[src/rtl/updown_modn_pkg.sv]
// Shared mode encodings and bounce-state type for the up/down modulo-N counter.
package updown_modn_pkg;

  typedef enum logic [1:0] {
    MODE_UP     = 2'b00,
    MODE_DOWN   = 2'b01,
    MODE_HOLD   = 2'b10,
    MODE_BOUNCE = 2'b11
  } mode_e;

  typedef enum logic {
    BNC_UP = 1'b0,
    BNC_DN = 1'b1
  } bnc_state_e;

  localparam logic [6:0] SEG7_DIGIT_ZERO = 7'b0111111;

endpackage

[src/rtl/updown_modn_counter_seg7_hex_dec.sv]
// Combinational hex digit to active-high gfedcba seven-segment pattern.
// Zero latency, no flow control.
module seg7_hex_dec (
  input  logic [3:0] hex,
  output logic [6:0] segs
);

  always_comb begin
    segs = 7'b0000000;
    case (hex)
      4'h0: segs = 7'b0111111;
      4'h1: segs = 7'b0000110;
      4'h2: segs = 7'b1011011;
      4'h3: segs = 7'b1001111;
      4'h4: segs = 7'b1100110;
      4'h5: segs = 7'b1101101;
      4'h6: segs = 7'b1111101;
      4'h7: segs = 7'b0000111;
      4'h8: segs = 7'b1111111;
      4'h9: segs = 7'b1101111;
      4'ha: segs = 7'b1110111;
      4'hb: segs = 7'b1111100;
      4'hc: segs = 7'b0111001;
      4'hd: segs = 7'b1011110;
      4'he: segs = 7'b1111001;
      4'hf: segs = 7'b1110001;
      default: segs = 7'b0000000;
    endcase
  end

endmodule

[src/rtl/updown_modn_counter.sv]
// Up/down/hold/bounce modulo-MODULUS counter; count, dir_down and tc are registered (1-cycle latency).
// Optional seven-segment output of the count is compiled in with UPDOWN_MODN_SEG7_EN.
module updown_modn_counter
  import updown_modn_pkg::*;
#(
  parameter int MODULUS = 6,
  parameter int WIDTH   = 4
) (
  input  logic             clk,
  input  logic             reset,
  input  logic             en,
  input  logic [1:0]       mode,
  input  logic             load,
  input  logic [WIDTH-1:0] load_val,
  output logic [WIDTH-1:0] count,
  output logic             dir_down,
  output logic             tc
`ifdef UPDOWN_MODN_SEG7_EN
  ,
  output logic [6:0]       segs
`endif
);

  if (MODULUS < 2) begin : g_bad_modulus
    $error("updown_modn_counter: MODULUS must be >= 2");
  end
  if ((2 ** WIDTH) < MODULUS) begin : g_bad_width
    $error("updown_modn_counter: WIDTH too small for MODULUS");
  end

  // One extra bit so MODULUS == 2**WIDTH still compares correctly.
  localparam logic [WIDTH:0]   MOD_EXT = (WIDTH + 1)'(MODULUS);
  localparam logic [WIDTH-1:0] MAX_CNT = WIDTH'(MODULUS - 1);
  localparam logic [WIDTH-1:0] PRE_MAX = WIDTH'(MODULUS - 2);
  localparam logic [WIDTH-1:0] ONE     = WIDTH'(1);

  logic [WIDTH-1:0] count_q, count_d;
  bnc_state_e       state_q, state_d;
  logic             tc_q, tc_d;

  always_ff @(posedge clk or posedge reset) begin
    if (reset) begin
      count_q <= '0;
      state_q <= BNC_UP;
      tc_q    <= 1'b0;
    end else begin
      count_q <= count_d;
      state_q <= state_d;
      tc_q    <= tc_d;
    end
  end

  always_comb begin
    count_d = count_q;
    state_d = state_q;
    tc_d    = 1'b0;
    if ({1'b0, count_q} >= MOD_EXT) begin
      count_d = '0;
      state_d = BNC_UP;
    end else if (load) begin
      count_d = ({1'b0, load_val} < MOD_EXT) ? load_val : MAX_CNT;
    end else if (en) begin
      case (mode_e'(mode))
        MODE_UP: begin
          state_d = BNC_UP;
          if (count_q == MAX_CNT) begin
            count_d = '0;
            tc_d    = 1'b1;
          end else begin
            count_d = count_q + ONE;
          end
        end
        MODE_DOWN: begin
          state_d = BNC_DN;
          if (count_q == '0) begin
            count_d = MAX_CNT;
            tc_d    = 1'b1;
          end else begin
            count_d = count_q - ONE;
          end
        end
        MODE_HOLD: begin
          count_d = count_q;
        end
        MODE_BOUNCE: begin
          // Entering at the far end in the wrong direction turns around silently.
          if (state_q == BNC_UP) begin
            if (count_q == MAX_CNT) begin
              count_d = count_q - ONE;
              state_d = BNC_DN;
            end else begin
              count_d = count_q + ONE;
              if (count_q == PRE_MAX) begin
                state_d = BNC_DN;
                tc_d    = 1'b1;
              end
            end
          end else begin
            if (count_q == '0) begin
              count_d = ONE;
              state_d = BNC_UP;
            end else begin
              count_d = count_q - ONE;
              if (count_q == ONE) begin
                state_d = BNC_UP;
                tc_d    = 1'b1;
              end
            end
          end
        end
        default: count_d = count_q;
      endcase
    end
  end

  always_comb begin
    count    = count_q;
    dir_down = (state_q == BNC_DN);
    tc       = tc_q;
  end

`ifdef UPDOWN_MODN_SEG7_EN
  logic [3:0] seg_nib;
  always_comb seg_nib = 4'(count_q);

  seg7_hex_dec u_seg7 (
    .hex  (seg_nib),
    .segs (segs)
  );
`endif

endmodule

[config.mk]
export PLATFORM = ihp-sg13g2
export DESIGN_NAME = updown_modn_counter
export DESIGN_NICKNAME = d
export VERILOG_FILES = /design/src/rtl/updown_modn_pkg.sv /design/src/rtl/updown_modn_counter_seg7_hex_dec.sv /design/src/rtl/updown_modn_counter.sv
export SDC_FILE = /design/constraint.sdc
export NUM_CORES = 1
export LEC_CHECK = 0
export BUFFER_PORTS_ARGS = -buffer_cell sg13g2_buf_4
export CAP_MARGIN = 25
export CORE_AREA = 18 18 81 84
export CTS_CLUSTER_DIAMETER = 200
export DETAILED_ROUTE_END_ITERATION = 8
export DIE_AREA = 0 0 99 102
export MAX_ROUTING_LAYER = Metal4
export PLACE_DENSITY_LB_ADDON = 0.1
export SLEW_MARGIN = 20
export SYNTH_ARGS = -nofsm -noshare
export SYNTH_HDL_FRONTEND = slang
export SYNTH_SLANG_ARGS = --single-unit
[constraint.sdc]
create_clock -name clk -period 1.15 [get_ports clk]
set_clock_uncertainty 0.1 [all_clocks]
set_input_delay 0.345 -clock clk [delete_from_list [all_inputs] [get_ports clk]]
set_output_delay 0.345 -clock clk [all_outputs]
set_load 0.05 [all_outputs]
### Yosys cells after proc, flatten, opt, wreduce, memory -nomap -nowiden

Cells that the tools add are included.

* $add $sub $neg: 2
* multipliers: 0
* divide/modulo/power cells: 0
* order comparisons: 2
* equal/unequal tests: 8
* shift operators: 0
* muxes and demuxes: 29
* bitwise operators: 0
* reduce and logical (&&, ||, !) cells: 7

Operators by type and width (number)
* 4-bit two-way mux: 9
* 1-bit two-way mux: 17
* 4-bit case mux with 3 select lines: 1
* 4-bit by 3-bit equality test with 1-bit output (second input constant): 2
* 1-bit case mux with 3 select lines: 2
* 4-bit by 1-bit adder with 4-bit output (second input constant): 1
* 2-bit equality test (second input constant): 2
* 4-bit by 1-bit equality test with 1-bit output (second input constant): 1
* 4-bit by 3-bit greater-or-equal comparator with 1-bit output (second input constant): 1
* 4-bit logical NOT: 1
* 4-bit by 3-bit < comparator with 1-bit output (second input constant): 1
* 4-bit nonzero test: 1
* 4-bit by 1-bit subtractor with 4-bit output (second input constant): 1
* 3-bit != test (second input constant): 1
* 3-bit AND reduction: 1
* 3-bit nonzero test: 1
* 2-bit by 1-bit equality test with 1-bit output (second input constant): 1
* 2-bit logical NOT: 1
* 2-bit by 1-bit != test with 1-bit output (second input constant): 1
* 2-bit AND reduction: 1
* 2-bit nonzero test: 1

* flip-flop bits (word level): 6
* latch bits: 0
* RAM bits: 0
* bits in read-only memories: 0
* output and inout port bits: 6
* memories kept: 0

### Longest topological paths before layout

Gate-level depths: netlist (run 1).

* depth after elaboration: 8
* mapped depth: 5
* depth with buffers taken out: 4

### Least setup slack after synthesis (run 1)

Ideal clock, no wire load.

* path kind: input to register
* start: input mode[1]
* end: register count_q[2] (netlist: count[2])
* arrival time: 0.932 ns
* data required time: 0.911 ns
* path slack: -0.020 ns
* stages on the path: 5
* cell sequence: buf_16 > mux2_2 > mux2_2 > a21oi_1 > a221oi_1

* word-level cells in the longest chain between the ends: 5

Ends and longest elaborated chain
* from (decl): line updown_modn_counter.sv:12 `input logic [1:0] mode,`
* 2-bit by 1-bit equality test with 1-bit output (tied with other cells): line updown_modn_counter.sv:63 `case (mode_e'(mode))`
* 4-bit case mux with 3 select lines: line updown_modn_counter.sv:63
* 4-bit two-way mux: line updown_modn_counter.sv:62 `end else if (en) begin`
* 4-bit two-way mux: line updown_modn_counter.sv:60 `end else if (load) begin`
* 4-bit two-way mux: line updown_modn_counter.sv:57 `if ({1'b0, count_q} >= MOD_EXT) begin`
* to (signal assigned): line updown_modn_counter.sv:47 `count_q <= count_d;`
* to (decl): line updown_modn_counter.sv:37 `logic [WIDTH-1:0] count_q, count_d;`

Parallel ways exist; a longest one is shown, timed or not. The select of a mux whose other input is x is not followed.
A chain may end at the register's enable or synchronous reset.

### Worst setup path after layout (run 1)

Ends and elaborated chain as after synthesis.

==> results by stage, run 1 <==
Run status:
- The run finished with clean final reports.

Setup path:
- Of all nets on the critical path, the largest fanout is 4.
- The required time of the critical path is 1.05 ns.
- On the worst path, the slowest cell contributes a delay of 0.20 ns.
- The cell type of the slowest stage on the worst timing path is sg13g2_mux2_2.
- Broken down by cell family, the worst path's largest delay share belongs to multiplexers.
- Together, buffers and inverters on the worst path number 1.
- The type of the setup path with the least slack is in -> reg.
- The category of the worst setup path capture point is a flop.
- Walking the worst path, the cells encountered are buf_4, mux2_2, mux2_2, a21oi_2, a221oi_1.
- Counting stages on the worst path, the most repeated cell is sg13g2_mux2_2.
- The kind of start point of the critical path is an input port.
- The data arrival time of the critical path is 0.96 ns.

Power:
- The total chip power is 0.7059 mW.
- Dividing total power by cell area gives a power density of 668.4 nW/um^2.
- The total leakage power is 188.2 nW.
- Across the VDD grid, the largest voltage drop is 3.789 mV.

Cells and area:
- The total inserted antenna cells is 0.
- In the final design database the tool counted 93 nets.
- Of the cells placed in the final design, the portion with a size suffix greater than 1 is 0.2683.
- Summing all multi-input logic gate instances after layout gives 486.3 sq um.
- The synthesis-to-finish area growth is 27.63%.
- Fill cells in the final layout number 288.
- In the final layout, flip-flops and latches occupy 244.9 sq um.

Detailed routing:
- In the routed design, unresolved DRC markers number 0.
- Using the TritonRoute via totals, the vias-per-cell ratio works out to 5.598.
- The initial detailed-routing violation count is 44.
- The first detailed-routing pass took 4 iterations.
- The count of nets left with antenna violations once routing finished came out at 0.
- Detailed routing inserted a total of 459 vias.
- The total detailed-routing wirelength is 1903 um.
- After detailed routing, the average wire length per cell comes to 23.21 um.

Placement:
- The HPWL after detailed placement is 1569 um.
- Routability-driven placement finished with a final weighted congestion of 0.6102.
- The number of input and output port buffers inserted is 14.

Synthesis:
- The number of synthesized register bits is 5.
- The sequential-to-total area share from yosys stat is 0.2961.
- The synthesized area divided by synthesized cell count is 13.79 sq um.
- The cell count after synthesis is 60.
- The post-synthesis instance area is 827.4 sq um.
- Counting every net in the synthesized netlist gives 70.
- The number of warnings issued by yosys is 1.
- The number of distinct library cell variants in the gate-level netlist after synthesis is 24.

Clock network:
- In this run, post-CTS hold repair placed 0 buffers.
- CTS built an H-tree with a depth of 1.
- Buffers added to address setup during post-CTS repair amount to 0.
- The clock edge transition at the registers on the reported setup and hold paths is 0.04 ns.
- The number of clock buffers added by TritonCTS is 3.
- The later-pin clock latency in the skew report is 0.14 ns.
- The clock root buffer is sg13g2_buf_2.
- The CTS tree is done.
- The quantity of gates resized following cts is 0.
- The buffer levels on the longest clock path is 2.
- The tree built by TritonCTS fans out to 5 sinks.

Floorplanning:
- The area inside the core boundary is 4010 sq um.
- The x dimension of the die is 99 um.
- The number of tap instances is 0.
- The number of I/O pins is 16.
- The placement row count is 17.
- The die is 102 um tall.
- For this configuration, the core starts out at a cell density of 0.2063.
- The area of the die is 10100 sq um.

Hold path:
- The type of the worst min-delay path is reg -> reg.

GRT:
- The global-route congestion overflow total is 0.
- The initial antenna violation count came to 0.
- The first-pass GRT wire length is 3045 um.
- The via count of the first global-routing pass is 497.
- Across every metal layer, demand over resource in global routing totals 0.03916.
- Entering global routing, the biggest net connects 9 pins.

Timing:
- The post-layout minimum cycle time is 1.057 ns.
- The final setup violation count is 0.
- The number of max-fanout violations in the final report is 0.
- The worst hold slack is 0.2387 ns.
- In the finished design, the share of the clock period the worst path needs comes to 0.9188.
- Setup repair after global routing left no endpoint under its margin.
- The peak clock frequency supported by timing is 946.4 MHz.
- The total count of max-transition violations in the final report came to 0.
- For the pin with the worst max-slew slack, the measured transition is 0.1686 ns.
- In the final timing run, aggregate negative setup slack is 0 ns.
- The count of endpoints failing hold in the final timing report is 0.
- The relative slew slack is 0.9327.

Job:
- The max-cap violation count is 0.
layout by cell type, fill, tap and decap left out, types with 3 or more instances in the layout:
cell type / Yosys / final
sg13g2_o21ai_1: 4 / 4
sg13g2_nand2b_1: 5 / 5
sg13g2_buf_4: 1 / 14
sg13g2_nand2_1: 7 / 7
sg13g2_a21oi_1: 6 / 5
sg13g2_inv_1: 5 / 6
sg13g2_nand3_1: 3 / 3
sg13g2_dfrbpq_1: 5 / 5
sg13g2_buf_2: 0 / 5
sg13g2_buf_1: 1 / 5
sg13g2_nor2b_1: 3 / 3
metal layers:
layer | GRT usage | routed length [um]
Metal3 | 0.04719 | 910
Metal2 | 0.06817 | 991
Metal4 | 0 | 1
Metal5 | - | 0
cells in the mapped netlist:
cell type	count	area [sq um]
sg13g2_nor2_1	1	7.258
sg13g2_nor3_1	2	18.14
sg13g2_xnor2_1	2	29.03
sg13g2_tielo	1	7.258
sg13g2_mux2_1	1	18.14
sg13g2_nor2b_1	3	27.22
sg13g2_buf_16	1	45.36
sg13g2_nand3_1	3	27.22
sg13g2_a21o_1	2	25.40
sg13g2_a221oi_1	2	29.03
sg13g2_inv_1	5	27.22
sg13g2_nand2_1	7	50.80
sg13g2_and3_1	1	12.70
sg13g2_buf_1	1	7.258
sg13g2_a21oi_1	6	54.43
sg13g2_mux2_2	2	39.92
sg13g2_and4_1	1	14.52
sg13g2_or4_1	1	14.52
sg13g2_nand2b_1	5	45.36
sg13g2_o21ai_1	4	36.29
sg13g2_and2_1	1	9.072
sg13g2_dfrbpq_1	5	244.9
sg13g2_buf_4	1	14.52
sg13g2_nand4_1	2	21.77
area by class of cell:
type | instances | area share
Tie cell | 1 | 0.006873
Clock buffer | 3 | 0.02577
Inverter | 5 | 0.02577
Timing Repair Buffer | 21 | 0.2440
Multi-Input combinational cell | 46 | 0.4605
Sequential cell | 5 | 0.2320
Clock inverter | 1 | 0.005155
worst min-delay path, cell delays in order, from the launching register on:
cell and delay [ns]:
sg13g2_dfrbpq_1 0.21, sg13g2_a21oi_1 0.06, sg13g2_a221oi_1 0.04
report_power, final:
group / internal (mW) / switching (mW)
Combinational: 0.136 / 0.172
Sequential: 0.279 / 0.0233
Clock: 0.0537 / 0.0420
Total: 0.469 / 0.237
cells by family (layout without fill, tap and decap cells):
kind of cell / Yosys count / count (layout) / share of synthesized area
and+or+nand+nor: 27 / 27 / 0.3004
AOI/OAI and AO/OA: 14 / 14 / 0.1754
buffers and inverters: 8 / 30 / 0.1140
DFF: 5 / 5 / 0.2961
muxes: 3 / 3 / 0.07018
xor gates and xnor gates: 2 / 2 / 0.03509
other: 1 / 1 / 0.008772
through the flow:
step	utilization	instances	area, sq um	setup WS, ns
global route	0.2633	82	1056	0.05195
floorplan	-	60	832.8	-0.002044
finish	0.2633	82	1056	0.09338
CTS	0.2633	82	1056	0.09592
detailed placement	0.2552	78	1023	-0.04417
global placement	0.2552	78	1023	-0.03189
final timing paths:
check | from | end | slack (ns) | cells past startpoint
max in group asynchronous | reset | count[1]$_DFFE_PP0P_ | 0.52 | 2
worst max register to register | count[1]$_DFFE_PP0P_ | count[2]$_DFFE_PP0P_ | 0.15 | 4
worst min-delay path | dir_down$_DFFE_PP0P_ | dir_down$_DFFE_PP0P_ | 0.24 | 2
worst min register to register | dir_down$_DFFE_PP0P_ | dir_down$_DFFE_PP0P_ | 0.24 | 2
worst max-delay path | mode[1] | count[2]$_DFFE_PP0P_ | 0.09 | 5
min in group asynchronous | reset | count[2]$_DFFE_PP0P_ | 0.41 | 2
flip-flops by register name, indices dropped and copies added (netlist names):
signal    flops
count         3
dir_down      1
tc            1
(Power assumes the default switching activity.)
==> run 2: changes to the inputs <==
- PLACE_DENSITY: unset -> 0.38
- PLACE_DENSITY_LB_ADDON: 0.1 -> unset
==> run 2 against run 1 <==
- via count up 5.7%
- hold slack better by 0.055 ns
- critical path depth down 4
- cell area up 0.52%
- fmax up 1.3%
- largest cell class unchanged
- first-iteration DRC count down 30%
- utilization up 0.14 points
- die area unchanged
- non-clock buffer count up 1
- setup slack better by 0.014 ns
==> results by stage, run 2 (synthesized netlist as in run 1, its figures left out) <==
Setup path:
- The slowest stage of the critical path is the sg13g2_dfrbpq_1 cell.
- The number of buffer and inverter instances along the worst setup path is 1.
- The largest fanout on the critical path is 8.
- The depth of the worst register-to-register path is 4.
- The largest single stage delay on the critical path is 0.27 ns.
- STA classifies the critical path startpoint as a flop.
- The worst register-to-register path ends at count[2]$_DFFE_PP0P_.
- The worst-case register-to-register setup slack is 0.17 ns.
- The signal on the critical path passes through buf_4.
- The category of the worst setup path capture point is an output pin.
- The data arrival time of the critical path is 0.60 ns.
- STA puts the critical path data required time at 0.70 ns.
- The critical path starts at count[1]$_DFFE_PP0P_.
- In this run the number of cells on the critical path is 1.
- The startpoint of the most critical register-to-register path is count[1]$_DFFE_PP0P_.
- In this run the worst setup path terminates at count[1].
- The kind of cell with the highest combined delay along the critical path is flip-flops.
- By startpoint and endpoint, the worst setup path is classified as reg -> out.

Clock network:
- The setup fix buffers added after clock tree synthesis is 0.
- In this run, post-CTS repair resized a total of 0 instances.
- The CTS tree is done.
- The deepest level of the CTS H-tree is 1.
- The post-cts hold buffer count is 0.
- The later pin in the worst-skew pair is clocked with a latency of 0.15 ns.
- The number of sinks handled by clock tree synthesis is 5.
- Counting the buffers created by CTS gives 3.
- The clock passes through at most 2 buffers.
- The clock edge transition at the registers on the reported setup and hold paths is 0.03 ns.
- The clock root buffer is sg13g2_buf_2.

Timing:
- The count of endpoints failing hold in the final timing report was 0.
- The final period utilization is 0.9066.
- The number of max-fanout violations in the final report is 0.
- The total count of max-transition violations in the final report came to 0.
- The setup slack after layout is 0.1074 ns.
- The relative slew slack is 0.9336.
- For the finished layout, the period the worst path requires is 1.043 ns.
- The final setup violation count is 0.
- The final total negative setup slack is 0 ns.
- The peak clock frequency supported by timing is 959.1 MHz.
- Setup repair after global routing left no endpoint under its margin.
- The transition time of the tightest slew-check pin is 0.1664 ns.

Power:
- Power spread over the standard cell area amounts to 670.6 nW/um^2.
- The part of the power in the clock network is 0.138.
- Of the total power, combinational logic draws 0.438.
- The register share of total power is 0.424.
- In this run the power spent charging and discharging nets is 0.2413 mW.
- Across the VDD grid, the largest voltage drop is 0.9179 mV.
- Of the total power, the share spent switching nets is 0.3390.
- The internal power contribution is 0.4703 mW.
- The total leakage power is 187.4 nW.

Floorplanning:
- The number of tap instances is 0.
- The die is 102 um tall.
- For this design the top-level I/O count stands at 16.
- The area inside the core boundary is 4010 sq um.
- The floorplan has 17 rows.
- The area of the die is 10100 sq um.
- The x dimension of the die is 99 um.
- The starting utilization of the core area is 0.2063.

Detailed routing:
- The post-detailed-route wirelength per cell is 21.80 um.
- Summed over all layers, the routed wires come to 1809 um.
- After detailed routing, the number of vias per cell comes to 5.843.
- The first detailed-routing pass ran for 4 iterations.
- In the routed design, unresolved DRC markers number 0.
- The post-route antenna net violation count is 0.
- The total number of vias is 485.
- The initial detailed-routing violation count is 31.

Cells and area:
- The count of nets after finishing is 94.
- The register with the most flip-flops in the layout has 3 of them.
- The footprint of the multi-input gates is 486.3 sq um.
- The end-of-flow core utilization is 0.2647.
- Registers take 244.9 sq um.
- The number of inserted filler cells in the final layout is 290.
- The library cells used most frequently in the layout, excluding fill and tap cells, are sg13g2_buf_4 (14), sg13g2_nand2_1 (7), sg13g2_buf_1 (7), sg13g2_inv_1 (6).
- The most common library cell in the layout ignoring fill and taps is sg13g2_buf_4.
- Of the cells placed in the final design, the portion with a size suffix greater than 1 is 0.2530.
- The non-filler instance count after layout is 83.
- The repair_antennas step left the layout with diodes totalling 0.
- The synthesis-to-finish area growth is 28.29%.

GRT:
- The first-pass GRT wire length is 2944 um.
- The via count of the first global-routing pass came to 496.
- The initial antenna violation count is 0.
- In the global route stage, overall resource usage came out at 0.03729.
- The maximum number of pins on one net before global-route repair is 9.
- The global-route congestion overflow total is 0.

Job:
- Max-cap violations in this run came to 0.

Run status:
- The run finished with clean final reports.

Placement:
- Buffers placed on the I/O ports in this run total 14.
- The post-place setup slack is -0.03065 ns.
- The post-placement cell count is 79.
- The post-DP HPWL is 1538 um.
- The routability congestion estimate from global placement is 0.5488.

Hold path:
- The type of the worst min-delay path is in -> reg.
[run 2: cell count changes in the layout (fill, tap and decap cells not counted)]
| cell | before | now |
|---|---|---|
| sg13g2_buf_1 | 5 | 7 |
| sg13g2_buf_2 | 5 | 4 |
[run 2: worst min path at each step]
stage / endpoint / depth (start not counted) / from / slack, ns
2_1_floorplan: dir_down$_DFFE_PP0P_ / 2 / dir_down$_DFFE_PP0P_ / 0.33
3_3_place_gp: dir_down$_DFFE_PP0P_ / 3 / dir_down$_DFFE_PP0P_ / 0.31
3_5_place_dp: dir_down$_DFFE_PP0P_ / 3 / dir_down$_DFFE_PP0P_ / 0.30
4_1_cts: count[0]$_DFFE_PP0P_ / 3 / load / 0.29
5_1_grt: count[0]$_DFFE_PP0P_ / 3 / load / 0.30
6_report: count[0]$_DFFE_PP0P_ / 3 / load / 0.29
[run 2: worst min-delay path: stages]
cell	delay, ns
sg13g2_buf_4	0.07
sg13g2_inv_1	0.04
sg13g2_a21oi_1	0.05
[run 2: cell type report]
class / instances / share of cell area
Tie cell: 1 / 0.006838
Inverter: 5 / 0.02564
Sequential cell: 5 / 0.2308
Clock inverter: 1 / 0.005128
Clock buffer: 3 / 0.02564
Multi-Input combinational cell: 46 / 0.4581
Timing Repair Buffer: 22 / 0.2479
[run 2: power by group through the flow]
stage | registers, mW | logic, mW | clock network [mW]
final | 0.301 | 0.312 | 0.0983
after global routing | 0.306 | 0.341 | 0.111
after CTS | 0.303 | 0.315 | 0.100
after detailed placement | 0.304 | 0.314 | 0
after global placement | 0.306 | 0.317 | 0
after floorplan | 0.363 | 0.152 | 0
[run 2: layer usage]
| metal | track usage | up-vias | wire length, um |
|---|---|---|---|
| Metal1 | - | 259 | - |
| Metal2 | 0.07381 | 224 | 1082 |
| Metal3 | 0.03790 | 2 | 725 |
| Metal4 | 0 | 0 | 1 |
| Metal5 | - | - | 0 |
[run 2: metrics by stage]
| stage | hold slack (ns) | total power, mW | instance area (sq um) |
|---|---|---|---|
| after floorplan | 0.3304 | 0.5149 | 832.8 |
| after global placement | 0.3121 | 0.6231 | 1029 |
| after detailed placement | 0.3013 | 0.6184 | 1029 |
| after CTS | 0.2912 | 0.7182 | 1061 |
| after global routing | 0.2996 | 0.7574 | 1061 |
| final | 0.2933 | 0.7118 | 1061 |
==> run 3: changes to the inputs <==
- CORE_AREA: 18 18 81 84 -> 20 20 83 86
- DIE_AREA: 0 0 99 102 -> 0 0 103 106
- PLACE_DENSITY: 0.38 -> 0.37
- RECOVER_POWER: unset -> 100
- clock period: 1.15 -> 1.2 ns (I/O delays scaled with it)
==> run 3 against run 2 <==
- total power shrank 8.5%
- setup slack gained 0.0026 ns
- critical endpoint is now count[2]$_DFFE_PP0P_
- flip-flop and latch count unchanged
- highest routed layer unchanged
- sequential share of layout area up 0.99 points
==> results by stage, run 3 (synthesized netlist as in run 1, its figures left out) <==
Run status:
- The flow ran to the end, and the final reports show no timing, DRC or antenna violations.

Timing:
- The relative slew slack is 0.9116.
- The transition time of the tightest slew-check pin is 0.2215 ns.
- Setup violations remaining at the end of the flow were counted as 0.
- After routing, the total negative slack on setup checks comes to 0 ns.
- The total count of max-transition violations in the final report is 0.
- The number of max-fanout violations in the final report came to 0.
- Setup repair after global routing left no endpoint under its margin.
- The count of endpoints failing hold in the final timing report was 0.
- The peak clock frequency supported by timing is 917.4 MHz.
- The setup slack after layout is 0.1099 ns.
- The final period utilization is 0.9084.
- The worst path in the final design needs a cycle of 1.090 ns, including I/O delays and setup.

Job:
- The tool flagged a number of max-cap violations equal to 0.

Floorplanning:
- The number of tap instances is 0.
- During I/O placement, the number of pins put on the boundary was 16.
- The vertical extent of the die is 106 um.
- The placement row count is 16.
- The core region is 3774 sq um.
- The starting utilization of the core area is 0.2192.
- The die covers 10920 sq um.
- The x dimension of the die is 103 um.

Clock network:
- In this run, CTS created clock tree buffers numbering 3.
- The CTS tree is done.
- The number of hold buffers added after CTS was 0.
- The longest clock path from root to sink contains 2 buffers.
- The number of sinks handled by clock tree synthesis is 5.
- The quantity of gates resized following cts is 0.
- The later-pin clock latency in the skew report is 0.15 ns.
- Buffers added to address setup during post-CTS repair amount to 0.
- After clock tree synthesis, the clock-pin slew on the worst setup and hold paths is 0.04 ns.
- CTS built an H-tree with a depth of 1.
- CTS placed an instance of sg13g2_buf_2 at the clock tree root.

GRT:
- The first global-routing pass estimated 3204 um of wire.
- The via count of the first global-routing pass is 517.
- After global routing the overflow that remains totals 0.
- For this run, the total global-route usage over all layers was measured as 0.03871.
- The initial antenna violation count is 0.
- Entering global routing, the biggest net connects 9 pins.

Power:
- The total leakage power is 174.4 nW.
- The power density over cell area is 639.6 nW/um^2.
- The worst ir drop on vdd is 2.968 mV.

Cells and area:
- The most common library cell in the layout ignoring fill and taps is sg13g2_buf_1.
- The count of nets after finishing is 94.
- The number of flip-flops in the largest register is 3.
- The synthesis-to-finish area growth is 23.03%.
- In the layout the commonest cells are sg13g2_buf_1 (12), sg13g2_buf_4 (8), sg13g2_nand2_1 (7), sg13g2_inv_1 (6), sg13g2_a21oi_1 (6).
- The total inserted antenna cells is 0.
- In the final layout, the share of cells above drive strength 1 is 0.1566.
- The number of inserted filler cells in the final layout is 278.
- The post-route cell area is 1018 sq um.

Detailed routing:
- The first detailed-routing pass ran for 4 iterations.
- The initial detailed-routing violation count is 33.
- The length of routed Metal4 wiring is 27 um.
- The post-route Metal2 wirelength is 1065 um.
- The count of nets left with antenna violations once routing finished came out at 0.
- After detailed routing, the average wire length per cell comes to 22.84 um.
- For this run, design rule violations remaining after detail routing come to 0.
- The total number of vias is 483.
- In the detailed route, the total length drawn on Metal3 is 803 um.
- Using the TritonRoute via totals, the vias-per-cell ratio works out to 5.819.
- The total detailed-routing wirelength is 1896 um.

Placement:
- The number of input and output port buffers inserted is 14.
- The post-DP HPWL is 1563 um.
- The routability congestion estimate from global placement is 0.5722.
- The area of placed instances is 1025 sq um.
- The post-place setup slack is -0.04020 ns.

Setup path:
- The category of the worst setup path capture point is a flop.
- STA classifies the critical path startpoint as an input port.
- In this run the worst path has a maximum fanout of 4.
- The critical path in this run is classified as in -> reg.
- The data arrival time of the critical path is 1.00 ns.
- For the worst setup path, the data required time is 1.11 ns.

Hold path:
- The type of the worst min-delay path is reg -> reg.
## run 3: per-stage QoR
step           instances    util  hold WS, ns  power [mW]
2_1_floorplan         60       -       0.3304      0.4893
3_3_place_gp          79  0.2716       0.2553      0.5906
3_5_place_dp          79  0.2716       0.2354      0.5851
4_1_cts               83  0.2803       0.2465      0.6841
5_1_grt               83  0.2697       0.2858      0.6990
6_report              83  0.2697       0.2442      0.6511
## run 3: worst max-delay path: stages
cell,delay [ns]
sg13g2_buf_4,0.07
sg13g2_mux2_1,0.20
sg13g2_mux2_2,0.16
sg13g2_a21oi_1,0.06
sg13g2_a221oi_1,0.14
## run 3: where the power goes
part / internal (mW) / switching (mW)
clock: 0.0516 / 0.0457
combinational: 0.103 / 0.151
sequential: 0.267 / 0.0318
total: 0.422 / 0.228
## run 3: layout make-up
cell class | instances | area (sq um) | area share
tie | 1 | 7.258 | 0.007130
clock buffer | 3 | 27.22 | 0.02674
multi-input combinational | 46 | 479.0 | 0.4706
clock inverter | 1 | 5.443 | 0.005348
inverter | 5 | 27.22 | 0.02674
timing repair buffer | 22 | 226.8 | 0.2228
sequential | 5 | 244.9 | 0.2406
## run 3: worst paths after layout
kind / from / endpoint / slack (ns) / cells past startpoint
min in group asynchronous: reset / tc$_DFF_PP0_ / 0.56 / 2
worst max register to register: count[2]$_DFFE_PP0P_ / count[1]$_DFFE_PP0P_ / 0.17 / 5
max in group asynchronous: reset / count[1]$_DFFE_PP0P_ / 0.41 / 2
worst max-delay path: mode[1] / count[2]$_DFFE_PP0P_ / 0.11 / 5
worst min register to register: dir_down$_DFFE_PP0P_ / dir_down$_DFFE_PP0P_ / 0.24 / 2
worst min-delay path: dir_down$_DFFE_PP0P_ / dir_down$_DFFE_PP0P_ / 0.24 / 2
## run 3: metal layers
layer | share of wire | track usage
Metal2 | 0.56 | 0.07494
Metal3 | 0.42 | 0.04049
Metal4 | 0.014 | 0
Metal5 | 0 | -
